Note: the PDK is modified. The flow below ran on ASAP7 with modified .lib files, in which the cells' delays, pin capacitances and power were randomly rescaled. The results are therefore not those of the original ASAP7. The other PDK files (.lef, .gds, wire RC) are unchanged.

[config.mk]
export PLATFORM = asap7
export DESIGN_NAME = gpout_bank_flat
export DESIGN_NICKNAME = d
export VERILOG_FILES = /design/src/rtl/gpout_bank_if.sv /design/src/rtl/gpout_bank.sv /design/src/flat_wrapper.sv
export SDC_FILE = /design/constraint.sdc
export NUM_CORES = 1
export LEC_CHECK = 0
export BUFFER_PORTS_ARGS = -buffer_cell BUFx4_ASAP7_75t_R
export CAP_MARGIN = 5
export CORE_AREA = 2 2 25 25.2
export CORNER = TC
export CTS_BUF_LIST = BUFx8_ASAP7_75t_R BUFx16f_ASAP7_75t_R
export DETAILED_ROUTE_END_ITERATION = 10
export DIE_AREA = 0 0 27 27.2
export MAX_ROUTING_LAYER = M5
export PLACE_DENSITY = 0.75
export SETUP_SLACK_MARGIN = 50.0
export SLEW_MARGIN = 15
export SYNTH_ARGS = -nofsm -noshare
export SYNTH_HDL_FRONTEND = slang
export SYNTH_SLANG_ARGS = --single-unit
export TC_NLDM_LIB_FILES = /design/modified/asap7sc7p5t_AO_RVT_TT_nldm_211120.lib /design/modified/asap7sc7p5t_INVBUF_RVT_TT_nldm_220122.lib /design/modified/asap7sc7p5t_OA_RVT_TT_nldm_211120.lib /design/modified/asap7sc7p5t_SIMPLE_RVT_TT_nldm_211120.lib /design/modified/asap7sc7p5t_SEQ_RVT_TT_nldm_220123.lib
[constraint.sdc]
# times in ps, capacitances in fF
create_clock -name clk -period 1330 [get_ports clk]
set_clock_uncertainty 10 [all_clocks]
set_input_delay 66.5 -clock clk [delete_from_list [all_inputs] [get_ports clk]]
set_output_delay 66.5 -clock clk [all_outputs]
set_load 1 [all_outputs]
[src/rtl/gpout_bank_if.sv]
// Configuration port of gpout_bank: shadow-register write fields plus the commit request.
// The master drives every field; gpout_bank only samples them on clk edges.
interface gpout_bank_if #(
    parameter int SEL_W = 6,
    parameter int DIV_W = 8
);
    logic             i_cfg_we;
    logic [3:0]       i_cfg_chan;
    logic [SEL_W-1:0] i_cfg_sel;
    logic [1:0]       i_cfg_mode;
    logic [DIV_W-1:0] i_cfg_div;
    logic             i_cfg_commit;

    modport master (
        output i_cfg_we, i_cfg_chan, i_cfg_sel, i_cfg_mode, i_cfg_div, i_cfg_commit
    );

    modport slave (
        input i_cfg_we, i_cfg_chan, i_cfg_sel, i_cfg_mode, i_cfg_div, i_cfg_commit
    );
endinterface

[src/rtl/gpout_bank.sv]
// gpout_bank: bank of debug outputs, each selecting one source with a DIRECT/REG/STRETCH/CLKDIV mode.
// Optional `GPOUT_SYNC_COMMIT_EN: a pending commit applies only on an edge where i_sync=1.
module gpout_bank #(
    parameter int CHANNELS = 6,
    parameter int SEL_W    = 6,
    parameter int DIV_W    = 8
) (
    input  logic                clk,
    input  logic                reset_n,
    input  logic [2**SEL_W-1:0] i_src,
    gpout_bank_if.slave         cfg,
    input  logic                i_sync,
    output logic                o_cfg_pending,
    output logic [CHANNELS-1:0] o_gpout
);
    localparam logic [1:0] MODE_DIRECT  = 2'd0;
    localparam logic [1:0] MODE_REG     = 2'd1;
    localparam logic [1:0] MODE_STRETCH = 2'd2;
    localparam logic [1:0] MODE_CLKDIV  = 2'd3;

    // Config bus is strobe-only: a field set is consumed on any edge where i_cfg_we=1,
    // a commit on any edge where i_cfg_commit=1; there is no backpressure.
    logic r_pending;
    logic w_apply;

`ifdef GPOUT_SYNC_COMMIT_EN
    assign w_apply = r_pending & i_sync;
`else
    logic w_unused_sync;
    assign w_unused_sync = i_sync;
    assign w_apply       = r_pending;
`endif

    // A commit on the apply edge re-arms rather than being lost.
    always_ff @(posedge clk or negedge reset_n) begin
        if (!reset_n) begin
            r_pending <= 1'b0;
        end else if (cfg.i_cfg_commit) begin
            r_pending <= 1'b1;
        end else if (w_apply) begin
            r_pending <= 1'b0;
        end
    end

    assign o_cfg_pending = r_pending;

    for (genvar g = 0; g < CHANNELS; g++) begin : g_chan
        logic [SEL_W-1:0] r_sh_sel;
        logic [1:0]       r_sh_mode;
        logic [DIV_W-1:0] r_sh_div;
        logic [SEL_W-1:0] r_act_sel;
        logic [1:0]       r_act_mode;
        logic [DIV_W-1:0] r_act_div;
        logic [DIV_W:0]   r_cnt;
        logic             r_q;
        logic             r_s_q;
        logic             w_s;
        logic             w_rise;
        logic             w_wr;
        logic             w_out;

        // Channel numbers >= CHANNELS match no generate instance, so such writes drop out.
        assign w_wr   = cfg.i_cfg_we && (cfg.i_cfg_chan == 4'(g));
        assign w_s    = i_src[r_act_sel];
        assign w_rise = w_s & ~r_s_q;

        always_ff @(posedge clk or negedge reset_n) begin
            if (!reset_n) begin
                r_sh_sel  <= '0;
                r_sh_mode <= MODE_DIRECT;
                r_sh_div  <= '0;
            end else if (w_wr) begin
                r_sh_sel  <= cfg.i_cfg_sel;
                r_sh_mode <= cfg.i_cfg_mode;
                r_sh_div  <= cfg.i_cfg_div;
            end
        end

        // Active takes the pre-edge shadow, so a write on the apply edge waits for the next commit.
        always_ff @(posedge clk or negedge reset_n) begin
            if (!reset_n) begin
                r_act_sel  <= '0;
                r_act_mode <= MODE_DIRECT;
                r_act_div  <= '0;
            end else if (w_apply) begin
                r_act_sel  <= r_sh_sel;
                r_act_mode <= r_sh_mode;
                r_act_div  <= r_sh_div;
            end
        end

        always_ff @(posedge clk or negedge reset_n) begin
            if (!reset_n) begin
                r_cnt <= '0;
                r_q   <= 1'b0;
                r_s_q <= 1'b0;
            end else if (w_apply) begin
                r_cnt <= '0;
                r_q   <= 1'b0;
                r_s_q <= 1'b0;
            end else begin
                r_s_q <= w_s;
                case (r_act_mode)
                    MODE_REG: begin
                        r_q <= w_s;
                    end
                    MODE_STRETCH: begin
                        if (w_rise) begin
                            r_cnt <= {1'b0, r_act_div} + (DIV_W+1)'(1);
                        end else if (r_cnt != '0) begin
                            r_cnt <= r_cnt - (DIV_W+1)'(1);
                        end
                    end
                    MODE_CLKDIV: begin
                        if (!w_s) begin
                            r_cnt <= '0;
                            r_q   <= 1'b0;
                        end else if (r_cnt == {1'b0, r_act_div}) begin
                            r_cnt <= '0;
                            r_q   <= ~r_q;
                        end else begin
                            r_cnt <= r_cnt + (DIV_W+1)'(1);
                        end
                    end
                    default: begin
                    end
                endcase
            end
        end

        always_comb begin
            w_out = w_s;
            case (r_act_mode)
                MODE_DIRECT:  w_out = w_s;
                MODE_REG:     w_out = r_q;
                MODE_STRETCH: w_out = (r_cnt != '0);
                MODE_CLKDIV:  w_out = r_q;
                default:      w_out = w_s;
            endcase
        end

        assign o_gpout[g] = w_out;
    end
endmodule

[src/flat_wrapper.sv]
// flat-port wrapper written by rule: the top's interface ports become plain ports
module gpout_bank_flat 
#(
    parameter int CHANNELS = 6,
    parameter int SEL_W    = 6,
    parameter int DIV_W    = 8
)
  (clk, reset_n, i_src, i_sync, o_cfg_pending, o_gpout, cfg_i_cfg_we, cfg_i_cfg_chan, cfg_i_cfg_sel, cfg_i_cfg_mode, cfg_i_cfg_div, cfg_i_cfg_commit);
  gpout_bank_if #(.SEL_W(SEL_W), .DIV_W(DIV_W)) cfg_i ();
  input  logic clk;
  input  logic reset_n;
  input  logic [2**SEL_W-1:0] i_src;
  input  logic i_sync;
  output logic o_cfg_pending;
  output logic [CHANNELS-1:0] o_gpout;
  input wire logic [$bits(cfg_i.i_cfg_we)-1:0] cfg_i_cfg_we;
  input wire logic [$bits(cfg_i.i_cfg_chan)-1:0] cfg_i_cfg_chan;
  input wire logic [$bits(cfg_i.i_cfg_sel)-1:0] cfg_i_cfg_sel;
  input wire logic [$bits(cfg_i.i_cfg_mode)-1:0] cfg_i_cfg_mode;
  input wire logic [$bits(cfg_i.i_cfg_div)-1:0] cfg_i_cfg_div;
  input wire logic [$bits(cfg_i.i_cfg_commit)-1:0] cfg_i_cfg_commit;
  assign cfg_i.i_cfg_we = cfg_i_cfg_we;
  assign cfg_i.i_cfg_chan = cfg_i_cfg_chan;
  assign cfg_i.i_cfg_sel = cfg_i_cfg_sel;
  assign cfg_i.i_cfg_mode = cfg_i_cfg_mode;
  assign cfg_i.i_cfg_div = cfg_i_cfg_div;
  assign cfg_i.i_cfg_commit = cfg_i_cfg_commit;
  gpout_bank #(.CHANNELS(CHANNELS), .SEL_W(SEL_W), .DIV_W(DIV_W)) u_core (.clk(clk), .reset_n(reset_n), .i_src(i_src), .cfg(cfg_i), .i_sync(i_sync), .o_cfg_pending(o_cfg_pending), .o_gpout(o_gpout));
endmodule
[asap7_excerpts/config.mk]
# Excerpt of asap7/config.mk
# A value set with ?= is a default, which the design's own settings replace.
export DONT_USE_CELLS          = *x1p*_ASAP7* *xp*_ASAP7*
export DONT_USE_CELLS          += SDF* ICG*
export IO_PLACER_H             ?= M4
export IO_PLACER_V             ?= M5
export MIN_ROUTING_LAYER       ?= M2
export MIN_CLK_ROUTING_LAYER   ?= M4
export MAX_ROUTING_LAYER       ?= M7
[asap7_excerpts/tech.lef]
# Excerpt of asap7/lef/asap7_tech_1x_201209.lef
LAYER M1
  TYPE ROUTING ;
  DIRECTION VERTICAL ;
  PITCH 0.036 ;
  WIDTH 0.018 ;
END M1
LAYER M2
  TYPE ROUTING ;
  DIRECTION HORIZONTAL ;
  WIDTH 0.018 ;
  PITCH 0.045 0.036 ;
END M2
LAYER M3
  TYPE ROUTING ;
  DIRECTION VERTICAL ;
  PITCH 0.036 ;
  WIDTH 0.018 ;
END M3
LAYER M4
  TYPE ROUTING ;
  DIRECTION HORIZONTAL ;
  PITCH 0.048 ;
  WIDTH 0.024 ;
END M4
LAYER M5
  TYPE ROUTING ;
  DIRECTION VERTICAL ;
  PITCH 0.048 ;
  WIDTH 0.024 ;
END M5
LAYER M6
  TYPE ROUTING ;
  DIRECTION HORIZONTAL ;
  PITCH 0.064 ;
  WIDTH 0.032 ;
END M6
LAYER M7
  TYPE ROUTING ;
  DIRECTION VERTICAL ;
  PITCH 0.064 ;
  WIDTH 0.032 ;
  TYPE ROUTING ;
  DIRECTION VERTICAL ;
END M7
# Excerpt of asap7/lef/asap7sc7p5t_28_R_1x_220121a.lef
SITE asap7sc7p5t
  CLASS CORE ;
  SIZE 0.054 BY 0.270 ;
END asap7sc7p5t
[asap7_excerpts/setRC.tcl]
# Excerpt of asap7/setRC.tcl
# kohm/um and fF/um, for estimates until the routed wires are extracted.
set_layer_rc -layer M2 -resistance 4.62311E-02 -capacitance 1.84542E-01
set_layer_rc -layer M3 -resistance 3.63251E-02 -capacitance 1.53955E-01
set_layer_rc -layer M4 -resistance 2.03083E-02 -capacitance 1.89434E-01
set_layer_rc -layer M5 -resistance 1.93005E-02 -capacitance 1.71593E-01
set_layer_rc -layer M6 -resistance 1.18619E-02 -capacitance 1.76146E-01
set_layer_rc -layer M7 -resistance 1.25311E-02 -capacitance 1.47030E-01
set_wire_rc -signal -resistance 3.23151E-02 -capacitance 1.73323E-01
set_wire_rc -clock -resistance 5.13971E-02 -capacitance 1.44549E-01
[asap7_excerpts/modified/cells.lib]
/* Modified .lib (not the original ASAP7 values) */
/* An excerpt, not the whole library; the values are the modified ones that the flow read. Cells:
   for some kinds of gate, the type with the most total area after synthesis of run 1. Some cells of
   the worst setup path after synthesis of run 1 are included. Some of that path's arcs have their
   delay table, with only the index points near the path's slews and loads. Further tables are
   examples, with their first few index points only. All files have the units and conditions of the
   first. Other cells, attributes and tables are omitted. */
/* /design/modified/asap7sc7p5t_AO_RVT_TT_nldm_211120.lib (modified) */
library (asap7sc7p5t_AO_RVT_TT_nldm_211120) {
  delay_model : table_lookup;
  capacitive_load_unit (1,ff);
  leakage_power_unit : "1pW";
  time_unit : "1ps";
  voltage_unit : "1V";
  nom_voltage : 0.7;
  lu_table_template (delay_template_7x7_x1) {
    variable_1 : input_net_transition;
    variable_2 : total_output_net_capacitance;
  }
  cell (AO21x1_ASAP7_75t_R) {
    area : 0.08748;
    leakage_power () {
      value : 81.2931;
    }
    pin (Y) {
      direction : output;
      function : "(A1 * A2) + (B)";
      timing () {
        related_pin : "A2";
        timing_sense : positive_unate;
        timing_type : combinational;
        cell_rise (delay_template_7x7_x1) {
          index_1 ("5, 10");
          index_2 ("0.72, 1.44");
          values ( \
            "13.9472, 16.6872", \
            "15.2132, 17.9478" \
          );
        }
      }
    }
    pin (A1) {
      direction : input;
      capacitance : 0.45038;
      rise_capacitance : 0.45038;
      fall_capacitance : 0.443458;
    }
    pin (A2) {
      direction : input;
      capacitance : 0.461716;
      rise_capacitance : 0.461716;
      fall_capacitance : 0.461384;
    }
    pin (B) {
      direction : input;
      capacitance : 0.462297;
      rise_capacitance : 0.457253;
      fall_capacitance : 0.462297;
    }
  }
}
/* /design/modified/asap7sc7p5t_INVBUF_RVT_TT_nldm_220122.lib (modified) */
library (asap7sc7p5t_INVBUF_RVT_TT_nldm_211120) {
  lu_table_template (delay_template_7x7_x1) {
    variable_1 : input_net_transition;
    variable_2 : total_output_net_capacitance;
  }
  cell (BUFx2_ASAP7_75t_R) {
    area : 0.0729;
    leakage_power () {
      value : 163.711;
    }
    pin (Y) {
      direction : output;
      function : "A";
    }
    pin (A) {
      direction : input;
      capacitance : 0.582364;
      rise_capacitance : 0.582364;
      fall_capacitance : 0.582311;
    }
  }
  cell (BUFx3_ASAP7_75t_R) {
    area : 0.08748;
    pin (Y) {
      direction : output;
      function : "A";
      timing () {
        related_pin : "A";
        timing_sense : positive_unate;
        timing_type : combinational;
        cell_fall (delay_template_7x7_x1) {
          index_1 ("10, 20");
          index_2 ("5.76, 11.52");
          values ( \
            "26.756, 34.0958", \
            "30.7701, 37.9237" \
          );
        }
      }
    }
    pin (A) {
      direction : input;
      capacitance : 0.686253;
      rise_capacitance : 0.686253;
      fall_capacitance : 0.686227;
    }
  }
  cell (INVx1_ASAP7_75t_R) {
    area : 0.04374;
    leakage_power () {
      value : 32.23;
    }
    pin (Y) {
      direction : output;
      function : "!A";
      timing () {
        related_pin : "A";
        timing_sense : negative_unate;
        timing_type : combinational;
        cell_rise (delay_template_7x7_x1) {
          index_1 ("5, 10");
          index_2 ("0.72, 1.44");
          values ( \
            "10.0844, 14.3682", \
            "12.7011, 16.9592" \
          );
        }
      }
    }
    pin (A) {
      direction : input;
      capacitance : 0.60133;
      rise_capacitance : 0.60133;
      fall_capacitance : 0.601058;
    }
  }
}
/* /design/modified/asap7sc7p5t_OA_RVT_TT_nldm_211120.lib (modified) */
library (asap7sc7p5t_OA_RVT_TT_nldm_211120) {
  lu_table_template (delay_template_7x7_x1) {
    variable_1 : input_net_transition;
    variable_2 : total_output_net_capacitance;
  }
  power_lut_template (power_template_7x7_x1) {
    variable_1 : input_transition_time;
    variable_2 : total_output_net_capacitance;
  }
  cell (OA211x2_ASAP7_75t_R) {
    area : 0.11664;
    leakage_power () {
      value : 174.291;
    }
    pin (Y) {
      direction : output;
      function : "(A1 * B * C) + (A2 * B * C)";
      timing () {
        related_pin : "A2";
        timing_sense : positive_unate;
        timing_type : combinational;
        cell_fall (delay_template_7x7_x1) {
          index_1 ("5, 10");
          index_2 ("1.44, 2.88");
          values ( \
            "24.9307, 28.0673", \
            "25.9807, 29.108" \
          );
        }
      }
      internal_power () {
        related_pin : "C";
        when : "(!A1 * A2 * B)";
        rise_power (power_template_7x7_x1) {
          index_1 ("5, 10, 20");
          index_2 ("1.44, 2.88, 5.76");
          values ( \
            "0.224415, 0.231786, 0.241204", \
            "0.222064, 0.229602, 0.239667", \
            "0.22039, 0.22735, 0.236809" \
          );
        }
      }
    }
    pin (A1) {
      direction : input;
      capacitance : 0.444164;
      rise_capacitance : 0.439642;
      fall_capacitance : 0.444164;
    }
    pin (A2) {
      direction : input;
      capacitance : 0.470386;
      rise_capacitance : 0.470152;
      fall_capacitance : 0.470386;
    }
    pin (B) {
      direction : input;
      capacitance : 0.358369;
      rise_capacitance : 0.358369;
      fall_capacitance : 0.35267;
    }
    pin (C) {
      direction : input;
      capacitance : 0.368053;
      rise_capacitance : 0.368053;
      fall_capacitance : 0.360229;
    }
  }
}
/* /design/modified/asap7sc7p5t_SIMPLE_RVT_TT_nldm_211120.lib (modified) */
library (asap7sc7p5t_SIMPLE_RVT_TT_nldm_211120) {
  lu_table_template (delay_template_7x7_x1) {
    variable_1 : input_net_transition;
    variable_2 : total_output_net_capacitance;
  }
  power_lut_template (power_template_7x7_x1) {
    variable_1 : input_transition_time;
    variable_2 : total_output_net_capacitance;
  }
  cell (AND2x2_ASAP7_75t_R) {
    area : 0.08748;
    leakage_power () {
      value : 101.854;
    }
    pin (Y) {
      direction : output;
      function : "(A * B)";
      timing () {
        related_pin : "A";
        timing_sense : positive_unate;
        timing_type : combinational;
        cell_fall (delay_template_7x7_x1) {
          index_1 ("20, 40");
          index_2 ("1.44, 2.88");
          values ( \
            "34.0623, 38.2322", \
            "42.9607, 47.2507" \
          );
        }
      }
    }
    pin (A) {
      direction : input;
      capacitance : 0.497826;
      rise_capacitance : 0.497826;
      fall_capacitance : 0.484206;
    }
    pin (B) {
      direction : input;
      capacitance : 0.542112;
      rise_capacitance : 0.541806;
      fall_capacitance : 0.542112;
    }
  }
  cell (NAND2x1_ASAP7_75t_R) {
    area : 0.08748;
    leakage_power () {
      value : 93.0602;
    }
    pin (Y) {
      direction : output;
      function : "(!A) + (!B)";
      timing () {
        related_pin : "B";
        timing_sense : negative_unate;
        timing_type : combinational;
        cell_rise (delay_template_7x7_x1) {
          index_1 ("20, 40");
          index_2 ("0.72, 1.44, 2.88");
          values ( \
            "19.4303, 24.4987, 33.0712", \
            "25.9528, 32.868, 43.6339" \
          );
        }
      }
      internal_power () {
        related_pin : "B";
        rise_power (power_template_7x7_x1) {
          index_1 ("5, 10, 20");
          index_2 ("0.72, 1.44, 2.88");
          values ( \
            "0.269514, 0.280235, 0.288918", \
            "0.258911, 0.267311, 0.277027", \
            "0.248422, 0.254813, 0.264495" \
          );
        }
      }
    }
    pin (A) {
      direction : input;
      capacitance : 0.871361;
      rise_capacitance : 0.871361;
      fall_capacitance : 0.839494;
    }
    pin (B) {
      direction : input;
      capacitance : 0.871491;
      rise_capacitance : 0.870182;
      fall_capacitance : 0.871491;
    }
  }
  cell (NOR2x1_ASAP7_75t_R) {
    area : 0.08748;
    leakage_power () {
      value : 85.3453;
    }
    pin (Y) {
      direction : output;
      function : "(!A * !B)";
      timing () {
        related_pin : "A";
        timing_sense : negative_unate;
        timing_type : combinational;
        cell_rise (delay_template_7x7_x1) {
          index_1 ("5, 10, 20");
          index_2 ("0.72, 1.44, 2.88");
          values ( \
            "12.5348, 16.324, 23.7889", \
            "14.5655, 18.3847, 25.8884", \
            "17.7898, 22.0395, 29.5834" \
          );
        }
      }
    }
    pin (A) {
      direction : input;
      capacitance : 0.851156;
      rise_capacitance : 0.819182;
      fall_capacitance : 0.851156;
    }
    pin (B) {
      direction : input;
      capacitance : 0.864603;
      rise_capacitance : 0.864603;
      fall_capacitance : 0.862503;
    }
  }
  cell (OR3x1_ASAP7_75t_R) {
    area : 0.08748;
    leakage_power () {
      value : 91.8714;
    }
    pin (Y) {
      direction : output;
      function : "(A) + (B) + (C)";
    }
    pin (A) {
      direction : input;
      capacitance : 0.615169;
      rise_capacitance : 0.615169;
      fall_capacitance : 0.612988;
    }
    pin (B) {
      direction : input;
      capacitance : 0.575184;
      rise_capacitance : 0.563413;
      fall_capacitance : 0.575184;
    }
    pin (C) {
      direction : input;
      capacitance : 0.575482;
      rise_capacitance : 0.562612;
      fall_capacitance : 0.575482;
    }
  }
  cell (OR5x1_ASAP7_75t_R) {
    area : 0.11664;
    pin (Y) {
      direction : output;
      function : "(A) + (B) + (C) + (D) + (E)";
      timing () {
        related_pin : "D";
        timing_sense : positive_unate;
        timing_type : combinational;
        cell_fall (delay_template_7x7_x1) {
          index_1 ("10, 20, 40");
          index_2 ("0.72, 1.44");
          values ( \
            "59.5737, 65.4805", \
            "62.2008, 68.0844", \
            "66.8149, 72.7156" \
          );
        }
      }
    }
    pin (A) {
      direction : input;
      capacitance : 0.537327;
      rise_capacitance : 0.537327;
      fall_capacitance : 0.535909;
    }
    pin (B) {
      direction : input;
      capacitance : 0.488454;
      rise_capacitance : 0.476482;
      fall_capacitance : 0.488454;
    }
    pin (C) {
      direction : input;
      capacitance : 0.486726;
      rise_capacitance : 0.474412;
      fall_capacitance : 0.486726;
    }
    pin (D) {
      direction : input;
      capacitance : 0.487381;
      rise_capacitance : 0.475323;
      fall_capacitance : 0.487381;
    }
    pin (E) {
      direction : input;
      capacitance : 0.526182;
      rise_capacitance : 0.513249;
      fall_capacitance : 0.526182;
    }
  }
  cell (TIEHIx1_ASAP7_75t_R) {
    area : 0.04374;
    leakage_power () {
      value : 0.657625;
    }
    pin (H) {
      direction : output;
      function : "1";
    }
  }
  cell (XNOR2x2_ASAP7_75t_R) {
    area : 0.16038;
    leakage_power () {
      value : 158.48;
    }
    pin (Y) {
      direction : output;
      function : "(A * B) + (!A * !B)";
      timing () {
        related_pin : "A";
        timing_sense : positive_unate;
        timing_type : combinational;
        when : "B";
        cell_rise (delay_template_7x7_x1) {
          index_1 ("5, 10, 20");
          index_2 ("1.44, 2.88, 5.76");
          values ( \
            "17.4284, 20.3697, 25.4208", \
            "18.3473, 21.2882, 26.3404", \
            "20.1366, 23.0677, 28.1011" \
          );
        }
      }
    }
    pin (A) {
      direction : input;
      capacitance : 0.855936;
      rise_capacitance : 0.852186;
      fall_capacitance : 0.855936;
    }
    pin (B) {
      direction : input;
      capacitance : 0.827506;
      rise_capacitance : 0.827506;
      fall_capacitance : 0.735478;
    }
  }
}
/* /design/modified/asap7sc7p5t_SEQ_RVT_TT_nldm_220123.lib (modified) */
library (asap7sc7p5t_SEQ_RVT_TT_nldm_220123) {
  lu_table_template (delay_template_7x7) {
    variable_1 : input_net_transition;
    variable_2 : total_output_net_capacitance;
  }
  power_lut_template (passive_power_template_7x1) {
    variable_1 : input_transition_time;
  }
  cell (DFFASRHQNx1_ASAP7_75t_R) {
    area : 0.37908;
    leakage_power () {
      value : 181.79;
    }
    pin (QN) {
      direction : output;
      function : "IQN";
      timing () {
        related_pin : "CLK";
        timing_sense : non_unate;
        timing_type : rising_edge;
        cell_fall (delay_template_7x7) {
          index_1 ("5, 10");
          index_2 ("1.44, 2.88");
          values ( \
            "48.2504, 55.7894", \
            "49.6821, 57.2247" \
          );
        }
      }
    }
    pin (CLK) {
      direction : input;
      capacitance : 0.36569;
      rise_capacitance : 0.36569;
      fall_capacitance : 0.364266;
      internal_power () {
        when : "(!D * !RESETN * !SETN * !QN)";
        rise_power (passive_power_template_7x1) {
          index_1 ("5, 10");
          values ( \
            "0.339108, 0.335417" \
          );
        }
      }
    }
    pin (D) {
      direction : input;
      capacitance : 0.443726;
      rise_capacitance : 0.443726;
      fall_capacitance : 0.441416;
    }
    pin (RESETN) {
      direction : input;
      capacitance : 0.584434;
      rise_capacitance : 0.584434;
      fall_capacitance : 0.582486;
    }
    pin (SETN) {
      direction : input;
      capacitance : 0.852766;
      rise_capacitance : 0.85102;
      fall_capacitance : 0.852766;
    }
    ff (IQN,IQNN) {
      clear : "!SETN";
      clocked_on : "CLK";
      next_state : "!D";
      preset : "!RESETN";
    }
  }
}
The following results are with the modified .lib, not the original.
Word-level counts from Yosys, hierarchy flattened --
Index checks and enable logic that the tools add are counted.
Word-level totals: flip-flop bits (word level) 259, word-level logic and storage cells 272
Cells by class: bitwise logic cells 18, reduce and logical (&&, ||, !) cells 49, magnitude comparators 6, muxes and demuxes 85, eq/ne operators 41, add/sub/neg operators 18
Operators by type and width (number):
- $mux 9 | 30
- $pmux 9 s2 | 6
- $add 8x1->9 const B | 6
- $add 9x1->9 const B | 6
- $eq 9x8->1 | 6
- $reduce_bool 9->1 | 6
- $sub 9x1->9 const B | 6
- $lt 6x7->1 const B | 6
- $bmux 1 s6 | 6
- $reduce_bool 3->1 | 12
- $mux 1 | 31
- $eq 2x2->1 const B | 12
- $ne 4x1->1 const B | 6
- $ne 4x3->1 const B | 6
- $reduce_and 2->1 | 12
- $pmux 1 s3 | 6
- $eq 2x1->1 const B | 6
- $logic_not 2->1 | 6
- $not 1->1 | 12
- $pmux 1 s2 | 6
- $reduce_or 2->1 | 6
- $eq 4x2->1 const B | 2
- $eq 4x3->1 const B | 2
- $and 1x1->1 | 6
- other kinds (3) | 8

Depth between registers and ports, before layout --
Gate-level depths: netlist of run 1.
depth after elaboration 6, gate-level depth with buffers 14, depth with buffers taken out 9

Worst setup path after synthesis of run 1 --
OpenSTA, ideal clock, no wires.
path type register to output, start point register u_core.g_chan[5].r_act_sel[0], end point output o_gpout[5], buffers on the path 4, data arrival time 377.5 ps, path slack 876.0 ps, cell stages (with the launch flop) 13, data required time 1253.5 ps, cells stage by stage DFFASRHQNx1 > BUFx6f > BUFx2 > OA211x2 > AO21x1 > OA211x2 > OR5x1 > AND2x2 > BUFx3 > NAND2x1 > OA21x2 > AO21x1 > BUFx2
On the way: cells in the longest elaborated chain, start to end 3
RTL lines:
- start: declaration | RTL line gpout_bank.sv:51 | logic [SEL_W-1:0] r_act_sel;
- start signal: assignment | RTL line gpout_bank.sv:86 | r_act_sel <= r_sh_sel;
- $bmux 1 s6 | RTL line gpout_bank.sv:64 | assign w_s = i_src[r_act_sel];
- $mux 1 (not written as such) | RTL line gpout_bank.sv:64
- $pmux 1 s3 | RTL line gpout_bank.sv:133 | case (r_act_mode)
- end: declaration | RTL line flat_wrapper.sv:15 | output logic [CHANNELS-1:0] o_gpout;
Every way passes these cells. The select of a mux whose other input is x is not followed.

Worst setup path after layout of run 1 --
start point register u_core.g_chan[2].r_act_sel[0], end point output o_gpout[2]
On the way: cells in the longest elaborated chain, start to end 3
RTL lines (RTL line):
- start: declaration | gpout_bank.sv:51
- start signal: assignment | gpout_bank.sv:86
- $bmux 1 s6 | gpout_bank.sv:64
- $mux 1 (not written as such) | gpout_bank.sv:64
- $pmux 1 s3 | gpout_bank.sv:133
Every way passes these cells. The select of a mux whose other input is x is not followed.

Cells and area after synthesis of run 1, for the excerpt's cell types --
Cells by type:
- DFFASRHQNx1 | number 259, area of all instances 98.182 um^2
- NAND2x1 | number 324, area of all instances 28.344 um^2
- OA211x2 | number 179, area of all instances 20.879 um^2
- AO21x1 | number 201, area of all instances 17.583 um^2
- XNOR2x2 | number 90, area of all instances 14.434 um^2
- NOR2x1 | number 131, area of all instances 11.460 um^2
- OR3x1 | number 107, area of all instances 9.360 um^2
- BUFx2 | number 125, area of all instances 9.112 um^2
- AND2x2 | number 100, area of all instances 8.748 um^2
- INVx1 | number 176, area of all instances 7.698 um^2
- OR5x1 | number 17, area of all instances 1.983 um^2
- BUFx3 | number 20, area of all instances 1.750 um^2
- TIEHIx1 | number 1, area of all instances 0.044 um^2
- other types (27) | number 585, area of all instances 68.074 um^2
- all cells | number 2315, area of all instances 297.651 um^2

Cell delays on the worst setup path before layout of run 1 --
OpenSTA, ideal clock, no wires.
Launch: path type register to output, launch clock arrival 0.0 ps
Arc by arc:
- DFFASRHQNx1 | arc CLK to QN, transitions rise to fall, input slew 0.0 ps, load 2.00 fF, arc delay 49.7 ps
- BUFx6f | arc A to Y, transitions fall to fall, input slew 26.4 ps, load 8.35 fF, arc delay 29.9 ps
- BUFx2 | arc A to Y, transitions fall to fall, input slew 16.0 ps, load 4.44 fF, arc delay 31.0 ps
- OA211x2 | arc A1 to Y, transitions fall to fall, input slew 21.4 ps, load 0.46 fF, arc delay 26.0 ps
- AO21x1 | arc B to Y, transitions fall to fall, input slew 9.7 ps, load 0.47 fF, arc delay 17.4 ps
- OA211x2 | arc A2 to Y, transitions fall to fall, input slew 7.0 ps, load 0.97 fF, arc delay 24.3 ps
- OR5x1 | arc D to Y, transitions fall to fall, input slew 11.1 ps, load 1.22 fF, arc delay 63.9 ps
- AND2x2 | arc A to Y, transitions fall to fall, input slew 25.9 ps, load 1.17 fF, arc delay 35.9 ps
- BUFx3 | arc A to Y, transitions fall to fall, input slew 12.7 ps, load 6.86 fF, arc delay 29.2 ps
- NAND2x1 | arc B to Y, transitions fall to rise, input slew 21.9 ps, load 0.52 fF, arc delay 18.6 ps
- OA21x2 | arc B to Y, transitions rise to rise, input slew 23.4 ps, load 0.46 fF, arc delay 18.5 ps
- AO21x1 | arc A2 to Y, transitions rise to rise, input slew 6.8 ps, load 0.58 fF, arc delay 13.9 ps
- BUFx2 | arc A to Y, transitions rise to rise, input slew 8.5 ps, load 1.00 fF, arc delay 19.1 ps
At the end point: data arrival time 377.5 ps, data required time 1253.5 ps, path slack 876.0 ps

The following results are with the modified .lib, not the original.
==> results of run 1 <==
==> per-stage QoR <==
stage / cells / total power, uW
floorplan: 2573 / 1190
global placement: 2692 / 1230
detailed placement: 2692 / 1240
CTS: 2729 / 1390
global route: 2729 / 1440
finish: 2729 / 1400
==> layout make-up <==
class,count,area [um2]
Fill cell,2819,207
Multi-Input combinational cell,1718,179
Sequential cell,259,98.2
Timing Repair Buffer,124,12.2
Tie cell,259,11.3
Inverter,176,7.74
Tap cell,170,4.96
Clock buffer,16,4.69
Clock inverter,7,0.787
==> final timing paths <==
check	start	end	slack (ps)
min in group asynchronous	reset_n	u_core.g_chan[1].r_cnt[6]	7
setup reg to reg	u_core.g_chan[5].r_act_sel[0]	u_core.g_chan[5].r_cnt[7]	718
hold / removal	cfg_i_cfg_sel[3]	u_core.g_chan[4].r_sh_sel[3]	4
max in group asynchronous	reset_n	u_core.g_chan[0].r_act_div[7]	1109
hold reg to reg	u_core.g_chan[2].r_sh_sel[0]	u_core.g_chan[2].r_act_sel[0]	31
setup / recovery	u_core.g_chan[2].r_act_sel[0]	o_gpout[2]	666
==> per-layer routing <==
layer | global-route usage (%) | part of all wire, % | routed length, um
M5 | 1.68 | 2.1 | 146
M2 | 27.5 | 36 | 2520
M4 | 2.66 | 14 | 977
M6 | - | 0 | 0
M7 | - | 0 | 0
M3 | 22.5 | 48 | 3420
==> registers in the layout, indices dropped and copies added (netlist names) <==
name,count
u_core.g_chan.r_sh_sel,36
u_core.g_chan.r_sh_div,48
u_core.g_chan.r_s_q,6
u_core.g_chan.r_act_mode,12
u_core.g_chan.r_cnt,54
u_core.o_cfg_pending,1
u_core.g_chan.r_act_sel,36
u_core.g_chan.r_act_div,48
u_core.g_chan.r_q,6
u_core.g_chan.r_sh_mode,12
==> report_power, final <==
part / total [uW] / switching [uW] / internal [uW] / leakage [uW]
sequential: 459 / 91.0 / 368 / 0.0298
combinational: 783 / 285 / 497 / 0.158
clock: 155 / 73.5 / 81.8 / 0.00924
total: 1400 / 450 / 947 / 0.197
==> worst max-delay path, stage by stage (launching register included) <==
cell	delay, ps
DFFASRHQNx1	46
BUFx3	78
NAND2x1	25
OA211x2	37
AO21x1	19
OA211x2	24
OR5x1	103
NAND2x1	64
OA21x2	26
AO21x1	14
BUFx4	26
==> cells by family after synthesis <==
logic type | share of synthesized area, %
simple gates | 24.8
buf+inv | 7.02
compound gates | 29.7
xor+xnor | 5.44
flops | 33.0
other cells | 0.0147
==> cells in the final DEF (no fill, tap or decap), types with 32 or more instances in the layout <==
master       synthesis  layout
AND2x2             100     100
NOR2x1             131     131
OR3x1              107     107
AND3x1              60      60
OR4x1               32      32
TIEHIx1              1     259
OAI22x1             35      35
INVx1              176     177
OA211x2            179     179
NAND2x1            324     324
XNOR2x2             90      90
DFFASRHQNx1        259     259
BUFx4                0      93
AOI21x1             82      82
AO21x1             201     201
OA21x2             201     201
==> cells in the mapped netlist, drive strengths merged (2+ instances only) <==
master / n
INV: 176
AND2: 104
AO211: 9
OA21: 201
OAI22: 35
OR2: 29
AO32: 14
OR4: 32
AO31: 11
NOR2: 131
OA33: 6
AO21: 201
BUF: 161
OAI21: 27
AO221: 6
AND4: 13
AOI211: 10
OR3: 107
DFFASRHQN: 259
AND3: 62
NAND2: 324
AOI21: 82
AND5: 2
OR5: 17
AO22: 6
OA211: 179
XOR2: 11
AOI221: 2
XNOR2: 90
AOI22: 4
==> results.py, run 1 <==
metrics = {
    "run": {
        "maxCapViolCount": 0,
    },
    "synthesis": {
        "syn_area_per_cell_um2": 0.129,
        "synth_sequential_area_ratio_pct": 33.0,
        "synth_top_cells_by_area": "DFFASRHQNx1, NAND2x1, OA211x2",
        "synth.largest_area_cell": "DFFASRHQNx1",
        "syn_inst": 2315,
        "yosys_top_cell_area_share_pct": 33.0,
        "async_reset_ff_share_pct": 100,
        "synth_seq_cells": 259,
        "netlist-cell-type-count": 40,
        "syn_area_um2": 298,
        "most_used_dff_post_synth": "DFFASRHQNx1",
        "ys_warn_count": 1,
    },
    "clocking": {
        "cts_setup_buffers": 0,
        "max-clock-path-buffers": 3,
        "cts.clk_slew.worst_paths_ps": 19,
        "count_of_instances_resized_after_the_clock_tree_is_built": 0,
        "ctsRootBufferMaster": "BUFx8",
        "postCtsHoldBufs": 14,
        "clock_sinks": 259,
        "worst_skew_pair.late_latency_ps": 95,
        "ctsHtreeMaxLevel": 1,
        "tritoncts_clock_tree": "done",
        "cts-buffers-inserted": 15,
    },
    "global_routing": {
        "grt_first_pass_wirelength_um": 10600,
        "grt_pass1_vias": 19400,
        "grt_start_max_net_pins": 133,
        "globalRoute.totalOverflow": 0,
        "grtUsageTotal_pct": 14.5,
    },
    "min_path": {
        "hold_class": "primary input to flip-flop",
        "min_delay_path_depth": 2,
    },
    "sta": {
        "timing.final.max_slew_violations": 0,
        "tns_ps": 0,
        "finalHoldWorstSlack_ps": 3.63,
        "final_period_minus_worst_setup_slack_ps": 664,
        "slew_at_the_pin_closest_to_its_max_slew_limit_ps": 246,
        "setup_repair_after_global_routing_missed_its_margin": "no",
        "worst_slack_ps": 666,
        "setup_violations": 0,
        "hold_viol": 0,
        "max-slew-margin-rel_pct": 23.0,
        "period_share_pct": 49.9,
        "clock.fmax_mhz": 1510,
    },
    "placement": {
        "post-place-ws_ps": 729,
        "place_area_um2": 312,
        "buffer_ports.inserted": 94,
        "gpl.final_weighted_congestion": 0.734,
        "place_hpwl_um": 5010,
    },
    "die": {
        "std_cell_rows": 85,
        "num_io_pins": 96,
        "core_area_um2": 525,
        "die_area_um2": 734,
        "start_util_pct": 56.6,
        "die_height_um": 27.2,
        "die_w_um": 27,
    },
    "cells_and_area": {
        "post_route_cells_drive_above_1_share_pct": 30.8,
        "finish.net_count": 2642,
        "antenna_cells": 0,
        "finalCoreUtilization_pct": 60.6,
        "finalInstanceArea_um2": 318,
        "area_growth_syn_to_layout_pct": 6.99,
    },
    "route": {
        "drt_first_iter_violations": 697,
        "route.detailed.vias_per_inst": 8.26,
        "drt_pre_antenna_iters": 4,
        "detail_route.drc_violations": 0,
        "wl_um": 7060,
        "post_drt_wl_per_cell_um": 2.59,
        "dr_total_vias": 22500,
        "ant_nets": 0,
    },
    "worst_setup_path": {
        "crit_path_start_kind": "flip-flop",
        "type_of_destination_of_the_critical_path": "output pin",
        "critical_path.max_fanout": 65,
        "ff2ff_path_depth": 10,
        "cp.arrival_ps": 587,
        "cp_data_required_time_ps": 1254,
        "timing.setup.critical_path_class": "flip-flop to output pin",
    },
    "pwr": {
        "power.density_nw_per_um2": 4390,
        "vdd_drop_max_uv": 1730,
        "p_leak_uw": 0.197,
    },
    "status": {
        "result_of_the_run": "complete, no violations",
    },
}
No activity file was read; power rests on OpenSTA's default activity.
==> run 2, diff against run 1 <==
--- a/config.mk
+++ b/config.mk
@@ -5,13 +5,14 @@
 export SDC_FILE = /design/constraint.sdc
 export NUM_CORES = 1
 export LEC_CHECK = 0
+export ABC_AREA = 1
 export BUFFER_PORTS_ARGS = -buffer_cell BUFx4_ASAP7_75t_R
 export CAP_MARGIN = 5
-export CORE_AREA = 2 2 25 25.2
+export CORE_AREA = 2 2 28.2 28.4
 export CORNER = TC
 export CTS_BUF_LIST = BUFx8_ASAP7_75t_R BUFx16f_ASAP7_75t_R
 export DETAILED_ROUTE_END_ITERATION = 10
-export DIE_AREA = 0 0 27 27.2
+export DIE_AREA = 0 0 30.2 30.4
 export MAX_ROUTING_LAYER = M5
 export PLACE_DENSITY = 0.75
 export SETUP_SLACK_MARGIN = 50.0
==> constraint.sdc (replaced) <==
# times in ps, capacitances in fF
create_clock -name clk -period 613 [get_ports clk]
set_clock_uncertainty 10 [all_clocks]
set_input_delay 30.65 -clock clk [delete_from_list [all_inputs] [get_ports clk]]
set_output_delay 30.65 -clock clk [all_outputs]
set_load 1 [all_outputs]
The following results are with the modified .lib, not the original.
==> run 2 against run 1 <==
  * Utilization shrank 0.72 points
  * Via count grew 33%
  * Count of clock-buffer cells in the layout grew 4
  * Die area grew 25%
  * Design area grew 29%
  * Critical path type unchanged
  * Critical endpoint is now o_gpout[5]
==> results.py, run 2 <==
metrics = {
    "route": {
        "drt_pre_antenna_iters": 4,
        "dr_total_vias": 30100,
        "drt_first_iter_violations": 644,
        "post_drt_wl_per_cell_um": 2.80,
        "detail_route.drc_violations": 0,
        "wl_um": 10100,
        "detail_route.wirelength.m2_um": 3390,
        "route.m4.wl_um": 1620,
        "route.detailed.vias_per_inst": 8.38,
        "ant_nets": 0,
        "amount_of_wire_on_m3_after_detailed_routing_um": 4720,
    },
    "synthesis": {
        "synth_sequential_area_ratio_pct": 25.4,
        "synth_top_cells_by_area": "DFFASRHQNx1, OAI21x1, AOI21x1",
        "yosysMostFrequentCell": "OAI21x1",
        "yosys.area_share.xor_xnor_pct": 4.65,
        "most_used_dff_post_synth": "DFFASRHQNx1",
        "synth.largest_area_cell": "DFFASRHQNx1",
        "synth_seq_cells": 259,
        "syn_area_um2": 386,
        "synth_compound_gate_area_share_pct": 46.5,
        "synthSimpleGateAreaFrac_pct": 15.1,
        "yosys-top-cells-count": "OAI21x1, AOI21x1, NOR2x1",
        "syn_inst": 3108,
        "async_reset_ff_share_pct": 100,
        "syn_area_per_cell_um2": 0.124,
        "ys_warn_count": 1,
        "netlist-cell-type-count": 37,
        "yosys_top_cell_area_share_pct": 25.4,
        "dominant_combinational_cell_family_by_area_after_synthesis": "compound AO/OA/AOI/OAI gates",
        "adder_cell_share_of_the_synthesized_area_pct": 0,
    },
    "sta": {
        "max-slew-margin-rel_pct": 18.1,
        "setup_violations": 0,
        "period_share_pct": 89.7,
        "hold_viol": 0,
        "slew_at_the_pin_closest_to_its_max_slew_limit_ps": 262,
        "tns_ps": 0,
        "final_period_minus_worst_setup_slack_ps": 550,
        "timing.final.max_slew_violations": 0,
        "setup_repair_after_global_routing_missed_its_margin": "no",
        "clock.fmax_mhz": 1820,
    },
    "pwr": {
        "power_frac_clock_pct": 11.1,
        "netSwitchingFraction_pct": 39.5,
        "switching_power_uw": 1420,
        "power.sequential.fraction_pct": 26.8,
        "power.density_nw_per_um2": 8760,
        "p_leak_uw": 0.232,
        "power.share.combinational_pct": 62.1,
        "vdd_drop_max_uv": 3720,
        "total_power_uw": 3590,
        "design_internal_power_uw": 2170,
    },
    "die": {
        "std_cell_rows": 97,
        "die_height_um": 30.4,
        "die_area_um2": 918,
        "start_util_pct": 56.4,
        "core_area_um2": 685,
        "num_io_pins": 96,
        "die_w_um": 30.2,
    },
    "status": {
        "result_of_the_run": "complete, no violations",
    },
    "global_routing": {
        "grt_start_max_net_pins": 116,
        "globalRoute.totalOverflow": 0,
        "grt_pass1_vias": 26400,
        "grt_first_pass_wirelength_um": 15100,
        "grtUsageTotal_pct": 16.7,
    },
    "cells_and_area": {
        "commonest_non_fill_non_tap_cells_in_the_layout": "OAI21x1, AOI21x1, NOR2x1",
        "reg_top3": "u_core.g_chan.r_cnt: 54 flops, u_core.g_chan.r_act_div: 48 flops, u_core.g_chan.r_sh_div: 48 flops",
        "largest-register": "u_core.g_chan.r_cnt",
        "mostFrequentLayoutCell": "OAI21x1",
        "post_route_cells_drive_above_1_share_pct": 18.6,
        "antenna_cells": 0,
        "largest_register_ff_count": 54,
        "area_growth_syn_to_layout_pct": 6.15,
        "finish.net_count": 3424,
    },
    "clocking": {
        "cts.clk_slew.worst_paths_ps": 18,
        "ctsHtreeMaxLevel": 1,
        "max-clock-path-buffers": 3,
        "worst_skew_pair.late_latency_ps": 98,
        "cts-buffers-inserted": 16,
        "clock_sinks": 259,
        "ctsRootBufferMaster": "BUFx8",
        "cts_setup_buffers": 0,
        "tritoncts_clock_tree": "done",
    },
    "run": {
        "maxCapViolCount": 0,
    },
    "worst_setup_path": {
        "timing.setup.critical_path_class": "flip-flop to output pin",
        "type_of_destination_of_the_critical_path": "output pin",
        "crit_path_start_kind": "flip-flop",
        "critical_path.max_fanout": 72,
        "cp.arrival_ps": 509,
        "cp_data_required_time_ps": 572,
    },
    "placement": {
        "buffer_ports.inserted": 94,
        "place_hpwl_um": 7300,
        "gpl.final_weighted_congestion": 0.742,
    },
    "min_path": {
        "hold_class": "primary input to flip-flop",
    },
}
-- run 2: changes by cell type in the layout (fill, tap and decap cells not counted), moves of 103 or more --
cell	change
AOI21x1	+386
INVx1	+113
NAND2x1	-211
NOR2x1	+186
OA211x2	-176
OAI21x1	+532
OR3x1	-103
-- run 2: layer usage --
metal	share of wire [%]	global-route usage (%)	vias to the layer above
M2	34	30.5	16700
M1	-	-	10800
M5	3.3	2.59	0
M4	16	5.00	245
M6	0	-	0
M7	0	-	-
M3	47	24.9	2290
-- run 2: layout make-up --
type,count,area [um2]
Fill cell,3580,275
Sequential cell,259,98.2
Tie cell,259,11.3
Timing Repair Buffer,182,17.0
Multi-Input combinational cell,2309,256
Tap cell,243,7.09
Clock buffer,20,5.98
Inverter,308,13.9
Clock inverter,8,0.846
-- run 2: final timing paths --
| kind | cells after the start | endpoint | slack (ps) | startpoint |
|---|---|---|---|---|
| worst min-delay path | 4 | u_core.g_chan[4].r_sh_mode[0] | 3 | cfg_i_cfg_mode[0] |
| min in group asynchronous | 5 | u_core.g_chan[3].r_cnt[4] | 11 | reset_n |
| worst min register to register | 1 | u_core.g_chan[4].r_act_mode[0] | 30 | u_core.g_chan[4].r_sh_mode[0] |
| worst max register to register | 11 | u_core.g_chan[5].r_cnt[1] | 94 | u_core.g_chan[5].r_act_sel[0] |
| worst max-delay path | 10 | o_gpout[5] | 63 | u_core.g_chan[5].r_act_sel[0] |
| max in group asynchronous | 5 | u_core.g_chan[5].r_cnt[1] | 510 | reset_n |
-- run 2: through the flow --
step | setup WS, ps | hold slack, ps | std cells | utilization, % | cell area (um2)
after global routing | 51.9 | 0.0706 | 3588 | 59.9 | 410
after floorplan | 253 | 3.09 | 3366 | - | 397
after CTS | 73.3 | 0.124 | 3588 | 59.9 | 410
final | 63.3 | 3.34 | 3588 | 59.9 | 410
after global placement | 133 | 35.5 | 3513 | 58.4 | 400
after detailed placement | 123 | 36.3 | 3513 | 58.4 | 400
-- run 2: critical path: stages (launching register included) --
cell and delay (ps):
DFFASRHQNx1 52, BUFx3 105, NOR2x1 66, OAI21x1 23
OAI22x1 15, AOI21x1 12, AOI21x1 10, AOI22x1 30
AO21x1 23, OAI21x1 9, BUFx4 29
-- run 2: power groups by stage --
| stage | Clock, uW | Combinational, uW | Sequential, uW |
|---|---|---|---|
| finish | 397 | 2230 | 964 |
| CTS | 399 | 2210 | 962 |
| global placement | 0 | 2170 | 970 |
| global route | 414 | 2310 | 974 |
| floorplan | 0 | 2100 | 892 |
| detailed placement | 0 | 2200 | 976 |
-- run 2: repair_timing --
action / CTS / global route
hold buffers: 47 / 0
endpoints found under the hold margin: 188 / 0
setup endpoints to repair: 0 / 1
-- run 2: logic make-up after synthesis --
kind of cell	Yosys count
other	1
xor gates and xnor gates	112
buffers and inverters	539
DFF	259
and+or+nand+nor	609
AOI/OAI and AO/OA	1588
